### config.mk
export PLATFORM = asap7
export DESIGN_NAME = dcache_req_ctrl
export DESIGN_NICKNAME = d
export VERILOG_FILES = /design/src/rtl/sys_defs.sv /design/src/rtl/dcache_mshr.sv /design/src/rtl/dcache_req_ctrl.sv
export SDC_FILE = /design/constraint.sdc
export NUM_CORES = 1
export LEC_CHECK = 0
export BUFFER_PORTS_ARGS = -buffer_cell BUFx2_ASAP7_75t_R
export CAP_MARGIN = 5
export CORE_MARGIN = 2
export CORE_UTILIZATION = 47
export CORNER = TC
export CTS_BUF_LIST = BUFx2_ASAP7_75t_R
export CTS_CLUSTER_DIAMETER = 30
export DETAILED_ROUTE_END_ITERATION = 12
export PLACE_DENSITY_LB_ADDON = 0.1
export SLEW_MARGIN = 40
export SYNTH_ARGS = -nofsm -noshare
export SYNTH_HDL_FRONTEND = slang
export SYNTH_SLANG_ARGS = --single-unit
### constraint.sdc
# times in ps, capacitances in fF
create_clock -name clock -period 403 [get_ports clock]
set_input_delay 80.6 -clock clock [delete_from_list [all_inputs] [get_ports clock]]
set_output_delay 80.6 -clock clock [all_outputs]
set_load 2 [all_outputs]
### src/rtl/sys_defs.sv
// Shared data-cache definitions: geometry, bus command encodings, request FSM
// states and the MSHR entry layout used by the request controller.
package sys_defs;

  localparam int DCACHE_INDEX_SIZE = 5;
  localparam int DCACHE_TAG_SIZE   = 64 - 3 - DCACHE_INDEX_SIZE;
  localparam int DCACHE_LINE_W     = DCACHE_TAG_SIZE + DCACHE_INDEX_SIZE;
  localparam int ROB_IDX_W         = 5;
  localparam int MEM_TAG_W         = 4;

  localparam logic [1:0] BUS_NONE  = 2'd0;
  localparam logic [1:0] BUS_LOAD  = 2'd1;
  localparam logic [1:0] BUS_STORE = 2'd2;

  typedef enum logic [1:0] {
    IDLE,
    LOOKUP,
    WRITEBACK,
    FILL_REQ
  } dcache_state_e;

  typedef struct packed {
    logic                 valid;
    logic [MEM_TAG_W-1:0] mem_tag;
    logic [ROB_IDX_W-1:0] rob_idx;
    logic                 is_load;
  } mshr_entry_t;

  // Byte address of the first byte of a cache line.
  function automatic logic [63:0] line_addr(input logic [DCACHE_TAG_SIZE-1:0]   tag,
                                            input logic [DCACHE_INDEX_SIZE-1:0] index);
    return {tag, index, 3'b000};
  endfunction

endpackage

### src/rtl/dcache_mshr.sv
// Miss status holding registers: tracks outstanding line fills by memory tag,
// allocates the lowest free slot and frees a slot when its tag completes.
module dcache_mshr
  import sys_defs::*;
#(
  parameter int MSHR_DEPTH = 4
) (
  input  logic                 clock,
  input  logic                 reset,
  input  logic                 alloc_en,
  input  logic [MEM_TAG_W-1:0] alloc_tag,
  input  logic [ROB_IDX_W-1:0] alloc_rob_idx,
  input  logic                 alloc_is_load,
  input  logic [MEM_TAG_W-1:0] cmpl_tag,
  output logic                 cmpl_hit,
  output logic                 cmpl_is_load,
  output logic [ROB_IDX_W-1:0] cmpl_rob_idx,
  output logic                 full
);

  mshr_entry_t [MSHR_DEPTH-1:0] entries_q, entries_d;
  logic                         alloc_done;

  always_comb begin
    entries_d    = entries_q;
    cmpl_hit     = 1'b0;
    cmpl_is_load = 1'b0;
    cmpl_rob_idx = '0;
    alloc_done   = 1'b0;
    full         = 1'b1;

    for (int i = 0; i < MSHR_DEPTH; i++) begin
      full = full & entries_q[i].valid;
      if (!cmpl_hit && (cmpl_tag != '0) && entries_q[i].valid &&
          (entries_q[i].mem_tag == cmpl_tag)) begin
        cmpl_hit           = 1'b1;
        cmpl_is_load       = entries_q[i].is_load;
        cmpl_rob_idx       = entries_q[i].rob_idx;
        entries_d[i].valid = 1'b0;
      end
    end

    // Allocation looks at the post-completion view so a slot freed this
    // cycle can be handed out again immediately.
    for (int i = 0; i < MSHR_DEPTH; i++) begin
      if (alloc_en && !alloc_done && !entries_d[i].valid) begin
        entries_d[i] = '{valid: 1'b1, mem_tag: alloc_tag,
                         rob_idx: alloc_rob_idx, is_load: alloc_is_load};
        alloc_done   = 1'b1;
      end
    end
  end

  always_ff @(posedge clock) begin
    if (reset) begin
      entries_q <= '0;
    end else begin
      entries_q <= entries_d;
    end
  end

endmodule

### src/rtl/dcache_req_ctrl.sv
// Data-cache request controller: accepts one LSQ access at a time, probes the
// array, writes back dirty victims, issues line fills and returns load data.
module dcache_req_ctrl
  import sys_defs::*;
#(
  parameter int MSHR_DEPTH = 4
) (
  input  logic                         clock,
  input  logic                         reset,

  input  logic                         lsq_req_valid,
  input  logic                         lsq_req_is_store,
  input  logic [63:0]                  lsq_req_addr,
  input  logic [63:0]                  lsq_req_data,
  input  logic [ROB_IDX_W-1:0]         lsq_req_rob_idx,
  output logic                         lsq_req_ready,

  output logic                         lsq_resp_valid,
  output logic [63:0]                  lsq_resp_data,
  output logic [ROB_IDX_W-1:0]         lsq_resp_rob_idx,

  output logic [DCACHE_INDEX_SIZE-1:0] index_out,
  output logic [DCACHE_TAG_SIZE-1:0]   tag_out,
  output logic                         read_enable,
  output logic                         write_enable,
  output logic [63:0]                  write_data_out,
  input  logic                         data_is_valid,
  input  logic                         data_is_miss,
  input  logic                         data_is_dirty,
  input  logic                         cache_is_full,
  input  logic [63:0]                  cache_data_in,
  input  logic [DCACHE_TAG_SIZE-1:0]   victim_tag_in,

  output logic [1:0]                   mem_command,
  output logic [63:0]                  mem_addr,
  input  logic [MEM_TAG_W-1:0]         mem_response,
  input  logic [MEM_TAG_W-1:0]         mem_tag
);

  dcache_state_e               state_q, state_d;
  logic [DCACHE_LINE_W-1:0]    line_q, line_d;
  logic [63:0]                 data_q, data_d;
  logic                        is_store_q, is_store_d;
  logic [ROB_IDX_W-1:0]        rob_idx_q, rob_idx_d;
  logic                        resp_valid_q, resp_valid_d;
  logic [63:0]                 resp_data_q, resp_data_d;
  logic [ROB_IDX_W-1:0]        resp_rob_idx_q, resp_rob_idx_d;

  logic                        mshr_full;
  logic                        alloc_en;
  logic                        cmpl_hit;
  logic                        cmpl_is_load;
  logic [ROB_IDX_W-1:0]        cmpl_rob_idx;

  logic [DCACHE_INDEX_SIZE-1:0] line_index;
  logic [DCACHE_TAG_SIZE-1:0]   line_tag;
  logic                         unused_offset;

  assign line_index    = line_q[DCACHE_INDEX_SIZE-1:0];
  assign line_tag      = line_q[DCACHE_INDEX_SIZE +: DCACHE_TAG_SIZE];
  assign unused_offset = ^lsq_req_addr[2:0];

  dcache_mshr #(.MSHR_DEPTH(MSHR_DEPTH)) u_mshr (
    .clock         (clock),
    .reset         (reset),
    .alloc_en      (alloc_en),
    .alloc_tag     (mem_response),
    .alloc_rob_idx (rob_idx_q),
    .alloc_is_load (!is_store_q),
    .cmpl_tag      (mem_tag),
    .cmpl_hit      (cmpl_hit),
    .cmpl_is_load  (cmpl_is_load),
    .cmpl_rob_idx  (cmpl_rob_idx),
    .full          (mshr_full)
  );

  always_comb begin
    state_d        = state_q;
    line_d         = line_q;
    data_d         = data_q;
    is_store_d     = is_store_q;
    rob_idx_d      = rob_idx_q;
    resp_valid_d   = 1'b0;
    resp_data_d    = resp_data_q;
    resp_rob_idx_d = resp_rob_idx_q;
    alloc_en       = 1'b0;

    if (cmpl_hit && cmpl_is_load) begin
      resp_valid_d   = 1'b1;
      resp_data_d    = cache_data_in;
      resp_rob_idx_d = cmpl_rob_idx;
    end

    case (state_q)
      IDLE: begin
        if (lsq_req_valid && lsq_req_ready) begin
          line_d     = lsq_req_addr[63:3];
          data_d     = lsq_req_data;
          is_store_d = lsq_req_is_store;
          rob_idx_d  = lsq_req_rob_idx;
          state_d    = LOOKUP;
        end
      end
      LOOKUP: begin
        if (data_is_valid) begin
          if (is_store_q) begin
            state_d = IDLE;
          end else if (!cmpl_hit) begin
            // A completing fill owns the response port; the hit is replayed.
            resp_valid_d   = 1'b1;
            resp_data_d    = cache_data_in;
            resp_rob_idx_d = rob_idx_q;
            state_d        = IDLE;
          end
        end else if (data_is_miss && !cache_is_full) begin
          state_d = data_is_dirty ? WRITEBACK : FILL_REQ;
        end
      end
      WRITEBACK: begin
        if (mem_response != '0) state_d = FILL_REQ;
      end
      FILL_REQ: begin
        if (mem_response != '0) begin
          alloc_en = 1'b1;
          state_d  = IDLE;
        end
      end
      default: state_d = IDLE;
    endcase
  end

  always_ff @(posedge clock) begin
    if (reset) begin
      state_q        <= IDLE;
      line_q         <= '0;
      data_q         <= '0;
      is_store_q     <= 1'b0;
      rob_idx_q      <= '0;
      resp_valid_q   <= 1'b0;
      resp_data_q    <= '0;
      resp_rob_idx_q <= '0;
    end else begin
      state_q        <= state_d;
      line_q         <= line_d;
      data_q         <= data_d;
      is_store_q     <= is_store_d;
      rob_idx_q      <= rob_idx_d;
      resp_valid_q   <= resp_valid_d;
      resp_data_q    <= resp_data_d;
      resp_rob_idx_q <= resp_rob_idx_d;
    end
  end

  // Array and bus outputs decode straight from the state registers and are
  // held at zero throughout the reset cycle.
  always_comb begin
    lsq_req_ready    = 1'b0;
    lsq_resp_valid   = 1'b0;
    lsq_resp_data    = '0;
    lsq_resp_rob_idx = '0;
    index_out        = '0;
    tag_out          = '0;
    read_enable      = 1'b0;
    write_enable     = 1'b0;
    write_data_out   = '0;
    mem_command      = BUS_NONE;
    mem_addr         = '0;

    if (!reset) begin
      lsq_req_ready    = (state_q == IDLE) && !mshr_full;
      lsq_resp_valid   = resp_valid_q;
      lsq_resp_data    = resp_data_q;
      lsq_resp_rob_idx = resp_rob_idx_q;
      if (state_q != IDLE) begin
        index_out = line_index;
        tag_out   = line_tag;
      end
      case (state_q)
        LOOKUP: begin
          read_enable  = !is_store_q;
          write_enable = is_store_q;
          if (is_store_q) write_data_out = data_q;
        end
        WRITEBACK: begin
          mem_command = BUS_STORE;
          mem_addr    = line_addr(victim_tag_in, line_index);
        end
        FILL_REQ: begin
          mem_command = BUS_LOAD;
          mem_addr    = line_addr(line_tag, line_index);
          read_enable = 1'b1;
        end
        default: ;
      endcase
    end
  end

endmodule

; Word level (Yosys, flattened, before mapping)
; Index checks and enable logic that the tools add are counted.
[word_totals]
input_bits = 269
regBits = 247
elab_cells = 148
out_inout_bits = 264
[op_classes]
eq_ne = 12
bitwise_logic = 3
mux = 68
n_reduce_logical = 41
[ops]
columns = op, count
row1 = $mux 64, 10
row2 = $pmux 64 s2, 1
row3 = $mux 56, 2
row4 = $mux 5, 12
row5 = $mux 11, 4
row6 = $mux 1, 28
row7 = $logic_and 1x1->1, 22
row8 = $eq 4x4->1, 4
row9 = $mux 2, 8
row10 = $logic_not 1->1, 13
row11 = $pmux 2 s4, 1
row12 = $reduce_bool 4->1, 2
row13 = $ne 2x2->1 const B, 3
row14 = $reduce_and 5->1, 1
row15 = $eq 2x2->1 const B, 2
row16 = $ne 4x4->1 const B, 1
row17 = $pmux 2 s2, 1
row18 = $and 1x1->1, 3
row19 = $ne 3x3->1 const B, 1
row20 = $eq 2x1->1 const B, 1
row21 = $logic_not 2->1, 1
row22 = $pmux 1 s2, 1
row23 = $reduce_and 2->1, 1
row24 = $reduce_bool 2->1, 1

; Longest topological paths before layout
; Gate-level depths: netlist of the first run.
[depth]
ltp_word = 25
depth_mapped = 10
ltp_nobuf = 7

; Modules after synthesis
; Synthesis of the first run repeated with hierarchy kept, for this count alone.
[unflattened]
hier_cells = 1259
area_unflattened_um2 = 174.916
[by_module_without_submodules]
columns = module, seq_area_each_um2, n_inst, area_per_inst_um2, cells_per_inst
row1 = dcache_req_ctrl, 59.195, 1, 141.003, 1009
row2 = dcache_mshr, 12.830, 1, 33.913, 250

; Worst setup path after synthesis of the first run
; No wires, ideal clock.
[synth_path]
kind = input port to flip-flop
startpoint = in mem_tag[0]
endpoint = reg resp_data_q[10]
path_stages = 10
required_time_ps = 385.2
setup_ps = 17.8
path_buffers = 3
arrival_ps = 391.2
path_slack_ps = -6.0
path_cell_list = BUFx4f -> OR4x1 -> AND2x2 -> AO22x2 -> OR4x2 -> OA211x2 -> NOR2x2 -> BUFx12f -> BUFx12f -> OA22x2
[synth_via]
elab_chain_cells = 25
elab_cells_between_ends = 33
cone_classes = 4 x eq/ne / 13 x mux / 16 x reduce/logical
[synth_lines]
columns = item, line_no
row1 = from (decl), dcache_req_ctrl.sv:37  ; input logic [MEM_TAG_W-1:0] mem_tag
row2 = $reduce_bool 4->1, dcache_mshr.sv:34  ; if (!cmpl_hit && (cmpl_tag != '0) && entries_q[i].valid &&
row3 = $logic_and 1x1->1 (2 in a row), dcache_mshr.sv:34
row4 = $mux 1, dcache_mshr.sv:34
row5 = $logic_not 1->1, dcache_mshr.sv:34
row6 = $logic_and 1x1->1 (3 in a row), dcache_mshr.sv:34
row7 = $mux 1, dcache_mshr.sv:34
row8 = $logic_not 1->1, dcache_mshr.sv:34
row9 = $logic_and 1x1->1 (3 in a row), dcache_mshr.sv:34
row10 = [... 2 more ...], n/a
row11 = $logic_and 1x1->1 (3 in a row), dcache_mshr.sv:34
row12 = $mux 1, dcache_mshr.sv:34
row13 = $logic_and 1x1->1, dcache_req_ctrl.sv:88  ; if (cmpl_hit && cmpl_is_load) begin
row14 = $mux 64, dcache_req_ctrl.sv:88
row15 = $mux 64, dcache_req_ctrl.sv:108  ; end else if (!cmpl_hit) begin
row16 = $mux 64, dcache_req_ctrl.sv:106  ; if (is_store_q) begin
row17 = $mux 64, dcache_req_ctrl.sv:105  ; if (data_is_valid) begin
row18 = $mux 64 *, dcache_req_ctrl.sv:94  ; case (state_q)
row19 = to (signal assigned), dcache_req_ctrl.sv:149  ; resp_data_q <= resp_data_d;
row20 = to (decl), dcache_req_ctrl.sv:46  ; logic [63:0] resp_data_q, resp_data_d;
; Mark *: on every way between the ends. The rest lies on a longest branch, timed or not.
; A chain may end at the register's enable or synchronous reset.

; Worst setup path after layout of the first run
[layout_path]
startpoint = reg state_q[0]
endpoint = out write_data_out[25]
[layout_via]
elab_chain_cells = 3
[layout_lines]
columns = item, line_no
row1 = from (decl), dcache_req_ctrl.sv:40  ; dcache_state_e state_q, state_d;
row2 = from (signal assigned), dcache_req_ctrl.sv:143  ; state_q <= state_d;
row3 = $eq 2x1->1, dcache_req_ctrl.sv:178  ; case (state_q)
row4 = $mux 64, dcache_req_ctrl.sv:178
row5 = $mux 64, dcache_req_ctrl.sv:169  ; if (!reset) begin
row6 = to (decl), dcache_req_ctrl.sv:26  ; output logic [63:0] write_data_out,
; Every way passes these cells.

==> metrics.txt, run 1 <==
status=complete, but fails checks; failing checks=setup timing; Distinct cells, synth=32; Yosys reg bits=about 250; Clock Skew=9.57 ps; Mapped Area=173 µm²; DRC errors left=0; PwrDens=approximately 8200 mW/mm²; Critical Path RT=approximately 320 ps; dominant synthesized flop cell=DFFHQNx1; Vias=between 15000 and 20000; I/O Buffers=between 500 and 600; Core Area=approximately 360 µm²; clock root buffer=BUFx2; ys async rst share=0%; vias per cell=7.27; Yosys Warn Count=1; fin crit share=103%; RSZ-0062 raised after global routing=yes; Cell Rows=70; Tmin final=about 410 ps; Seq/Total Area, Yosys=a little over two fifths; crit-path leading delay family=buffers and inverters; max_cap viols=0; post-DR wirelength/cell=~2.9 µm; post-route ant nets=0; CTS sink cnt=between 200 and 250; share of layout cells above drive strength 1=~67%; Die W=approximately 23 µm; Final Hold Violating Endpoints=0; Max clock buf depth=3; Syn Inst Count=1252; DRT Pass-1 Iters=4; gpl congestion=0.591; Worst slew margin=roughly 44%; clock latency on the worst-skew pair=~100 ps; first-pass GRT wire length=8.32 mm; Max Slew Vio Count=0; ANT cells=0; clock-pin slew on the worst setup and hold paths=~28 ps; fin worst setup slack=-11.9 ps; CTS tree=built; DRT Wirelength=approximately 6.3 mm; top cells by count, synth=247 x DFFHQNx1, 210 x NOR2x1, 141 x OA21x2; largest cells by area after synthesis=DFFHQNx1 42%, NOR2x1 11%, OAI21x1 8.6%, OA21x2 8.3%, OA211x2 7.2%; DIE AREA=537 µm²; top-count cell post-synth=DFFHQNx1; final setup vio count=between 100 and 150; worst vdd ir=roughly 2700 µV; post-layout instance area=between 200 and 300 µm²; vias in the first global route=13800; Worst Tran Pin Value=between 150 and 200 ps; GRT overflow=0; DP Area=211 µm²; crit path buf inv count=4; leading area contributor after synthesis=DFFHQNx1; crit path DAT=~330 ps; simple-gate share of the synthesized area=19.2%; min-delay worst type=primary input to flop; fin cells=2172; crit start category=flop; syn_area_per_cell=around 0.14 µm²; Die H=roughly 23 µm; Crit Path Max Fanout=8; HPWL after DPL=between 4 and 5 mm; dpl cells=between 1500 and 2000; Num CTS Buffers=44; post-synthesis compound-gate area fraction=approximately 31%; Tot GR Track Use=12.3%; drt initial violations=a little under 400; Pleak=between 0.2 and 0.3 µW; Max Clk Rate=around 2.4 GHz; top cell type's share of synthesized area=about two fifths; fill count=roughly 1700; Crit. End Element=primary output; nets=2279; xor and xnor fraction of the mapped netlist area=0.650%; critical path's largest stage delay=roughly 67 ps; Slowest cell on crit path=DFFHQNx2; largest family of logic cells by synthesized area=compound AO/OA/AOI/OAI gates; adder-cell area share of the yosys netlist=0%; WS Path Type=flop to primary output; Layout area overhead=49.1%; Initial Util=approximately 48%; largest net degree at the start of global routing=slightly above 80; CP Cell Sequence=BUFx6f -> OR4x2 -> BUFx12f -> BUFx4f -> NOR2x1 -> BUFx3; H-tree depth=2; Ports=approximately 530
cell usage in the layout, fill, tap and decap left out, types with 8 or more instances in the layout:
cell,instances
OA22x2,64
AND2x2,10
AO21x1,10
INVx1,33
NOR2x1,145
NOR2x2,66
BUFx2,607
BUFx6f,156
OR3x1,9
BUFx3,94
OA211x2,107
NAND2x1,72
NAND2x2,40
OA21x2,141
INVx2,8
OAI21x1,127
AND3x1,10
DFFHQNx1,246
BUFx12f,24
worst paths after layout:
kind	endpoint	depth (start not counted)	slack, ps	start
hold reg to reg	data_q[40]	2	68	data_q[40]
setup reg to reg	u_mshr.entries_q[36]	12	9	state_q[0]
setup / recovery	write_data_out[25]	6	-12	state_q[0]
hold / removal	line_q[50]	3	15	lsq_req_addr[53]
stage by stage:
step | util, % | setup WS [ps] | total power (µW) | hold slack (ps) | setup TNS, ps
finish | 71.3 | -11.9 | 2120 | 15.0 | -732
global route | 71.3 | -36.1 | 2180 | -0.718 | -4453
detailed placement | 58.4 | -5.74 | 1500 | 68.9 | -212
global placement | 58.4 | -3.36 | 1490 | 68.3 | -99.5
floorplan | - | -1.76 | 1380 | 67.8 | -87.9
CTS | 66.3 | -16.3 | 1990 | 5.22 | -1659
per-layer routing:
layer	up-vias	GRT usage [%]	wire [µm]
M7	-	0	0
M4	372	7.94	959
M2	8204	24.5	1990
M6	0	0	0
M1	5842	-	-
M5	2	5.14	491
M3	1362	23.2	2820
power by group:
group / total (µW) / leakage (µW) / switching, µW / internal [µW]
registers: 1010 / 0.0556 / 116 / 890
clock network: 417 / 0.00454 / 262 / 155
logic: 696 / 0.229 / 321 / 375
worst reg2reg max path: cells and delay by family (launching register included):
family                 cells  stage delay (ps)
AOI/OAI and AO/OA          2               45
and+or+nand+nor            4              131
buffers and inverters      6              135
DFF                        1               67
what timing repair did:
item / 4_1_cts / 5_1_grt
endpoints found under the hold margin: 195 / 10
pin swaps: 2 / 57
setup buffers: 9 / 10
hold buffers: 195 / 6
gates cloned: 17 / 11
resized for setup: 221 / 310
setup endpoints to repair: 178 / 184
registers in the layout, indices dropped and copies added (netlist names):
register	flops
rob_idx_q	5
resp_valid_q	1
u_mshr.entries_q	44
resp_rob_idx_q	5
is_store_q	1
resp_data_q	64
state_q	2
data_q	64
line_q	61
final cells by class:
type	count	area [µm²]	share of cell area, %
Clock buffer	62	4.52	1.75
Clock inverter	6	0.350	0.136
Inverter	36	1.78	0.690
Multi-Input combinational cell	846	94.7	36.7
Sequential cell	247	72.0	28.0
Tap cell	140	4.08	1.58
Tie cell	3	0.131	0.0509
Timing Repair Buffer	830	79.8	30.9
Timing Repair inverter	2	0.335	0.130
kinds of logic (layout without fill, tap and decap cells):
group	Yosys count	in the layout
AND/OR/NAND/NOR	373	373
buffers and inverters	160	936
XOR/XNOR	7	7
AO/OA/AOI/OAI	464	466
flip-flops	247	247
other	1	3
(Power assumes the default switching activity.)
==> run 2: changes to the inputs <==
clock period = 380 ps   (was 403 ps; I/O delays follow)
==> run 2 against run 1 <==
- register-to-register slack gained 7 ps
- worst hold slack lost 2.0 ps
- die area is the same
- routed wire length shrank 3.1%
- first-iteration DRC count grew 16%
- clock power grew 8.2%
- the flow still finishes with violations (setup timing)
- sequential share of layout area grew 0.68 points
==> metrics.txt, run 2 (same netlist as run 1, synthesis figures left out) <==
status=complete, but fails checks; failing checks=setup timing; I/O Buffers=526 (unchanged); crit path DAT=326 ps (-9 ps); vias in the first global route=13800 (-0.33%); min-delay worst type=primary input to flop; clock root buffer=BUFx2; Reg area=72.1 µm² (about the same); final setup TNS=-2574 ps (-1842 ps); Core Area=361 µm² (unchanged); DRT Wirelength=6.07 mm (-3.1%); Worst Tran Pin Value=148 ps (-30.9 ps); Tmin final=~400 ps; post-route ant nets=0 (unchanged); Critical Path RT=304 ps (-18 ps); Layout area overhead=45.6%; Max Slew Vio Count=0 (unchanged); WS Path Type=flop to primary output; drt initial violations=455 (+16%); DIE AREA=537 µm² (unchanged); fin util=69.6% (-1.7 points); gpl congestion=0.597 (+1.0%); fin worst setup slack=-21.5 ps (-9.56 ps); crit path buf inv count=4 (unchanged); clock-pin slew on the worst setup and hold paths=28 ps (about the same); Die W=23.2 µm (unchanged); final setup vio count=183 (+48%); first-pass GRT wire length=8.22 mm (-1.2%); Tot GR Track Use=12.2% (-0.18 points); Hold Path Depth=3 (unchanged); max_cap viols=0 (unchanged); Num CTS Buffers=44 (unchanged); DRC errors left=0 (unchanged); Max clock buf depth=3 (unchanged); origin of the critical flop-to-flop path=u_mshr.entries_q[42]; largest net degree at the start of global routing=92 (+11%); worst hold endpoint=data_q[25]; leading cell type in the layout, fill and taps excluded=BUFx2; R2R depth=9 (-3); H-tree depth=2 (unchanged); most frequent cells in the layout=716 x BUFx2, 245 x DFFHQNx1, 173 x NOR2x1; Crit Path Max Fanout=14 (+6); post-DR wirelength/cell=2.73 µm (-5.3%); Worst slew margin=53.8% (+9.6 points); CTS tree=built; ANT cells=0 (unchanged); critical path's largest stage delay=66 ps (-2 ps); crit start category=flop; nets=2326 (+2.1%); Die H=23.2 µm (unchanged); Ports=533 (unchanged); clock latency on the worst-skew pair=100 ps (about the same); Final Hold Violating Endpoints=0 (unchanged); CP Cell Sequence=INVx2 -> OR4x2 -> BUFx12f -> BUFx12f -> NOR2x1 -> BUFx3; DRT Pass-1 Iters=4 (unchanged); CTS sink cnt=247 (unchanged); RSZ-0062 raised after global routing=yes; PwrDens=8640 mW/mm² (+5.0%); Cell Rows=70 (unchanged); GRT overflow=0 (unchanged); Vias=15700 (-0.22%); share of layout cells above drive strength 1=64.3% (-2.3 points); crit-path leading delay family=buffers and inverters; Initial Util=47.8% (unchanged); critical path's most frequent cell=BUFx12f; Multi-input gate area=90.9 µm² (-4.0%); Largest regs=data_q x64, resp_data_q x64, line_q x61; vias per cell=7.08 (-2.5%); HPWL after DPL=4.37 mm (+0.40%); Clock Skew=10.6 ps (+1.02 ps); worst vdd ir=2840 µV (+4.3%); Crit. End Element=primary output; Pleak=0.270 µW (-6.5%); Slowest cell on crit path=DFFHQNx1; fin crit share=106%; Worst R2R End=resp_data_q[21]; reg2reg setup slack=17 ps (+7 ps); Hold Crit Start=lsq_req_data[25]; Max Clk Rate=2.49 GHz; fill count=1691 (+1.1%)
## run 2: cell count changes in the layout (fill, tap and decap cells not counted), moves of 11 or more
cell     previous run  this run
BUFx2             607       716
BUFx6f            156        94
NAND2x1            72       108
NAND2x2            40         4
NOR2x1            145       173
NOR2x2             66        38
BUFx3              94       105
## run 2: final cells by class
type	count	share of cell area (%)
multi-input cells	845	36.1
repair buffers	879	30.8
flip-flops and latches	247	28.6
clock buffers	65	1.88
well taps	140	1.62
inverters	36	0.661
clock inverters	7	0.162
tie cells	3	0.0522
repair inverters	1	0.0290
## run 2: tightest hold or removal path: stages
cell,delay (ps)
BUFx2,15
BUFx2,17
OA21x2,22
## run 2: worst max path at each step
stage | endpoint | depth (start not counted) | startpoint
final | write_data_out[35] | 6 | state_q[1]
after global routing | write_data_out[32] | 6 | state_q[1]
after CTS | tag_out[4] | 5 | state_q[0]
after detailed placement | resp_data_q[29] | 9 | mem_tag[1]
after global placement | resp_data_q[25] | 9 | mem_tag[1]
after floorplan | resp_data_q[10] | 10 | mem_tag[3]
## run 2: layer usage
| metal | wire [µm] | up-vias | global-route usage, % |
|---|---|---|---|
| M1 | - | 5938 | - |
| M2 | 1990 | 8196 | 24.9 |
| M3 | 2710 | 1231 | 22.5 |
| M4 | 885 | 383 | 6.69 |
| M5 | 479 | 0 | 5.88 |
| M6 | 0 | 0 | 0 |
| M7 | 0 | - | 0 |
## run 2: metrics by stage
step | instances | worst slack, ps | power [µW] | area (µm²) | hold slack [ps]
finish | 2223 | -21.5 | 2170 | 252 | 13.0
global route | 2223 | -45.7 | 2240 | 252 | -0.491
CTS | 2148 | -26.6 | 2090 | 237 | 0.623
detailed placement | 1861 | -21.3 | 1590 | 212 | 69.3
global placement | 1861 | -18.4 | 1590 | 212 | 68.7
floorplan | 1254 | -20.2 | 1470 | 173 | 67.8
## run 2: power breakdown
| part | leakage [µW] | switching (µW) | internal [µW] |
|---|---|---|---|
| registers | 0.0556 | 108 | 944 |
| logic | 0.210 | 311 | 358 |
| clock network | 0.00479 | 279 | 172 |
| total | 0.270 | 699 | 1470 |
## run 2: timing repair
item | in CTS | in global routing
setup buffers | 12 | 10
resized for setup | 132 | 176
setup endpoints to repair | 185 | 186
pin swaps | 2 | 9
endpoints found under the hold margin | 195 | 65
hold buffers | 195 | 53
cloned | 8 | 10
==> run 3: changes to the inputs <==
BUFFER_PORTS_ARGS = not set   (was -buffer_cell BUFx2_ASAP7_75t_R)
CORE_UTILIZATION = 59   (was 47)
DONT_BUFFER_PORTS = 1   (was not set)
==> run 3 against run 2 <==
- the run still ends with setup timing unresolved
- cell count down 19%
- die area is 17% lower
- clock power down 5.1%
- worst hold slack gained 0.89 ps
- clock-buffer cell count is 4 lower
- clock skew grew 0.38 ps
- critical path depth is 2 lower
- fmax grew 4.1%
- combinational power shrank 4.2%
- non-clock buffer count decreased by 407
- cell area fell by 13%
- critical path type unchanged
- largest power group unchanged
==> metrics.txt, run 3 (same netlist as run 1, synthesis figures left out) <==
DIE AREA=446 µm² (-17%); vias in the first global route=11800 (-14%); Cell Rows=62 (-11%); Hold Path Depth=2 (-1); Worst slew margin=42.8% (-11 points); Max clock buf depth=3 (unchanged); most frequent cells in the layout=458 x BUFx2, 246 x DFFHQNx1, 141 x OA21x2; Core Area=285 µm² (-21%); worst hold endpoint=u_mshr.entries_q[6]; CTS tree=built; Multi-input gate area=93.6 µm² (+3.0%); GRT overflow=0 (unchanged); share of layout cells above drive strength 1=58.3% (-6.0 points); CP Cell Sequence=INVx3 -> BUFx10 -> NAND2x1 -> OA211x2; WS Path Type=flop to primary output; crit start category=flop; DRT Wirelength=5.62 mm (-7.3%); Pleak=0.212 µW (-21%); clock-pin slew on the worst setup and hold paths=26 ps (-2 ps); vias per cell=7.96 (+12%); crit-path leading delay family=flip-flops; PwrDens=9780 mW/mm² (+13%); post-route ant nets=0 (unchanged); DRT Pass-1 Iters=7 (+3); H-tree depth=2 (unchanged); max_cap viols=0 (unchanged); Clock Skew=11.0 ps (+0.378 ps); fin worst setup slack=-5.68 ps (+15.8 ps); leading cell type in the layout, fill and taps excluded=BUFx2; crit path buf inv count=2 (-2); fin crit share=101% (-4.2 points); Reg area=72.0 µm² (about the same); largest net degree at the start of global routing=204 (+120%); nets=1916 (-18%); HPWL after DPL=3.77 mm (-14%); Die W=21.1 µm (-8.9%); status=complete, but fails checks; ANT cells=0 (unchanged); critical path's largest stage delay=75 ps (+10 ps); Final Hold Violating Endpoints=0 (unchanged); clock latency on the worst-skew pair=96 ps (-4 ps); Num CTS Buffers=43 (-2.3%); fill count=1211 (-28%); Layout area overhead=26.2%; min-delay worst type=primary input to flop; Ports=533 (unchanged); worst vdd ir=4590 µV (+62%); R2R depth=6 (-3); drt initial violations=391 (-14%); final setup vio count=26 (-86%); Max Clk Rate=2.59 GHz (+4.1%); Tot GR Track Use=13.1% (+0.94 points); Die H=21.1 µm (-8.9%); Max Slew Vio Count=0 (unchanged); gpl congestion=0.606 (+1.5%); I/O Buffers=0 (-100%); Critical Path RT=304 ps (about the same); crit path DAT=310 ps (-16 ps); reg2reg setup slack=8 ps (-9 ps); Power, Total=2130 µW (-1.8%); Hold Crit Start=mem_response[0]; pre-CTS setup slack=8.05 ps (+29.3 ps); Crit. End Element=primary output; DRC errors left=0 (unchanged); failing checks=setup timing; Initial Util=60.7% (+13 points); clock root buffer=BUFx2; CTS sink cnt=247 (unchanged); Tmin final=386 ps (-15.8 ps); Largest regs=data_q x64, resp_data_q x64, line_q x61; RSZ-0062 raised after global routing=yes; first-pass GRT wire length=7.36 mm (-10%); Worst R2R End=data_q[26]; Worst Tran Pin Value=183 ps (+35.3 ps); origin of the critical flop-to-flop path=u_mshr.entries_q[43]; Vias=14200 (-9.6%); Crit Path Max Fanout=42 (+28); Slowest cell on crit path=DFFHQNx2; post-DR wirelength/cell=3.14 µm (+15%)
[run 3: changes by cell type in the layout (fill, tap and decap cells not counted), sizes merged]
cell / delta
BUF: -411
INV: -5
AO21: -1
[run 3: worst reg2reg max path: stages, from the launching register on]
cell	delay, ps
DFFHQNx1	75
OR4x1	46
AND4x1	25
NAND2x1	39
BUFx24	47
OA21x2	104
BUFx2	20
[run 3: power breakdown]
group / switching [µW] / internal (µW) / leakage, µW
Sequential: 121 / 944 / 0.0556
Clock: 268 / 160 / 0.00434
Combinational: 300 / 340 / 0.152
Total: 689 / 1440 / 0.212
[run 3: final cells by class]
| type | count | share of cell area, % |
|---|---|---|
| Multi-Input combinational cell | 844 | 42.9 |
| Inverter | 36 | 0.769 |
| Tap cell | 124 | 1.66 |
| Clock buffer | 61 | 2.04 |
| Sequential cell | 247 | 33.0 |
| Clock inverter | 3 | 0.0869 |
| Tie cell | 3 | 0.0601 |
| Timing Repair Buffer | 472 | 19.5 |
[run 3: metrics by stage]
step / cell area, µm² / instances / TNS (ps) / hold slack, ps / util [%]
after floorplan: 173 / 1254 / -1082 / 67.8 / -
after global placement: 171 / 1293 / 0 / 68.8 / 60.0
after detailed placement: 171 / 1293 / 0 / 69.3 / 60.0
after CTS: 199 / 1640 / -150 / -18.9 / 69.9
after global routing: 218 / 1790 / -1495 / 2.29 / 76.6
final: 218 / 1790 / -49.5 / 13.9 / 76.6
[run 3: timing repair]
action / 4_1_cts / 5_1_grt
cloned: 4 / 15
pin swaps: 1 / 3
hold endpoints to repair: 211 / 76
resized for setup: 60 / 107
setup endpoints to repair: 177 / 331
setup buffers: 5 / 11
hold buffers: 274 / 122
[run 3: metal layers]
layer | vias up | GRT usage, % | wire, µm
M6 | 0 | 0 | 0
M5 | 2 | 7.97 | 488
M2 | 7337 | 24.8 | 1700
M1 | 5109 | - | -
M3 | 1385 | 22.6 | 2440
M7 | - | 0 | 0
M4 | 408 | 10.0 | 994
[run 3: worst max path at each step]
| stage | depth (start not counted) | slack (ps) | endpoint | startpoint |
|---|---|---|---|---|
| floorplan | 10 | -20 | resp_data_q[10] | mem_tag[3] |
| global placement | 8 | 9 | resp_data_q[28] | mem_tag[3] |
| detailed placement | 8 | 8 | resp_data_q[31] | mem_tag[3] |
| CTS | 4 | -5 | write_data_out[1] | state_q[0] |
| global route | 4 | -18 | mem_addr[13] | state_q[0] |
| finish | 4 | -6 | mem_addr[29] | state_q[0] |
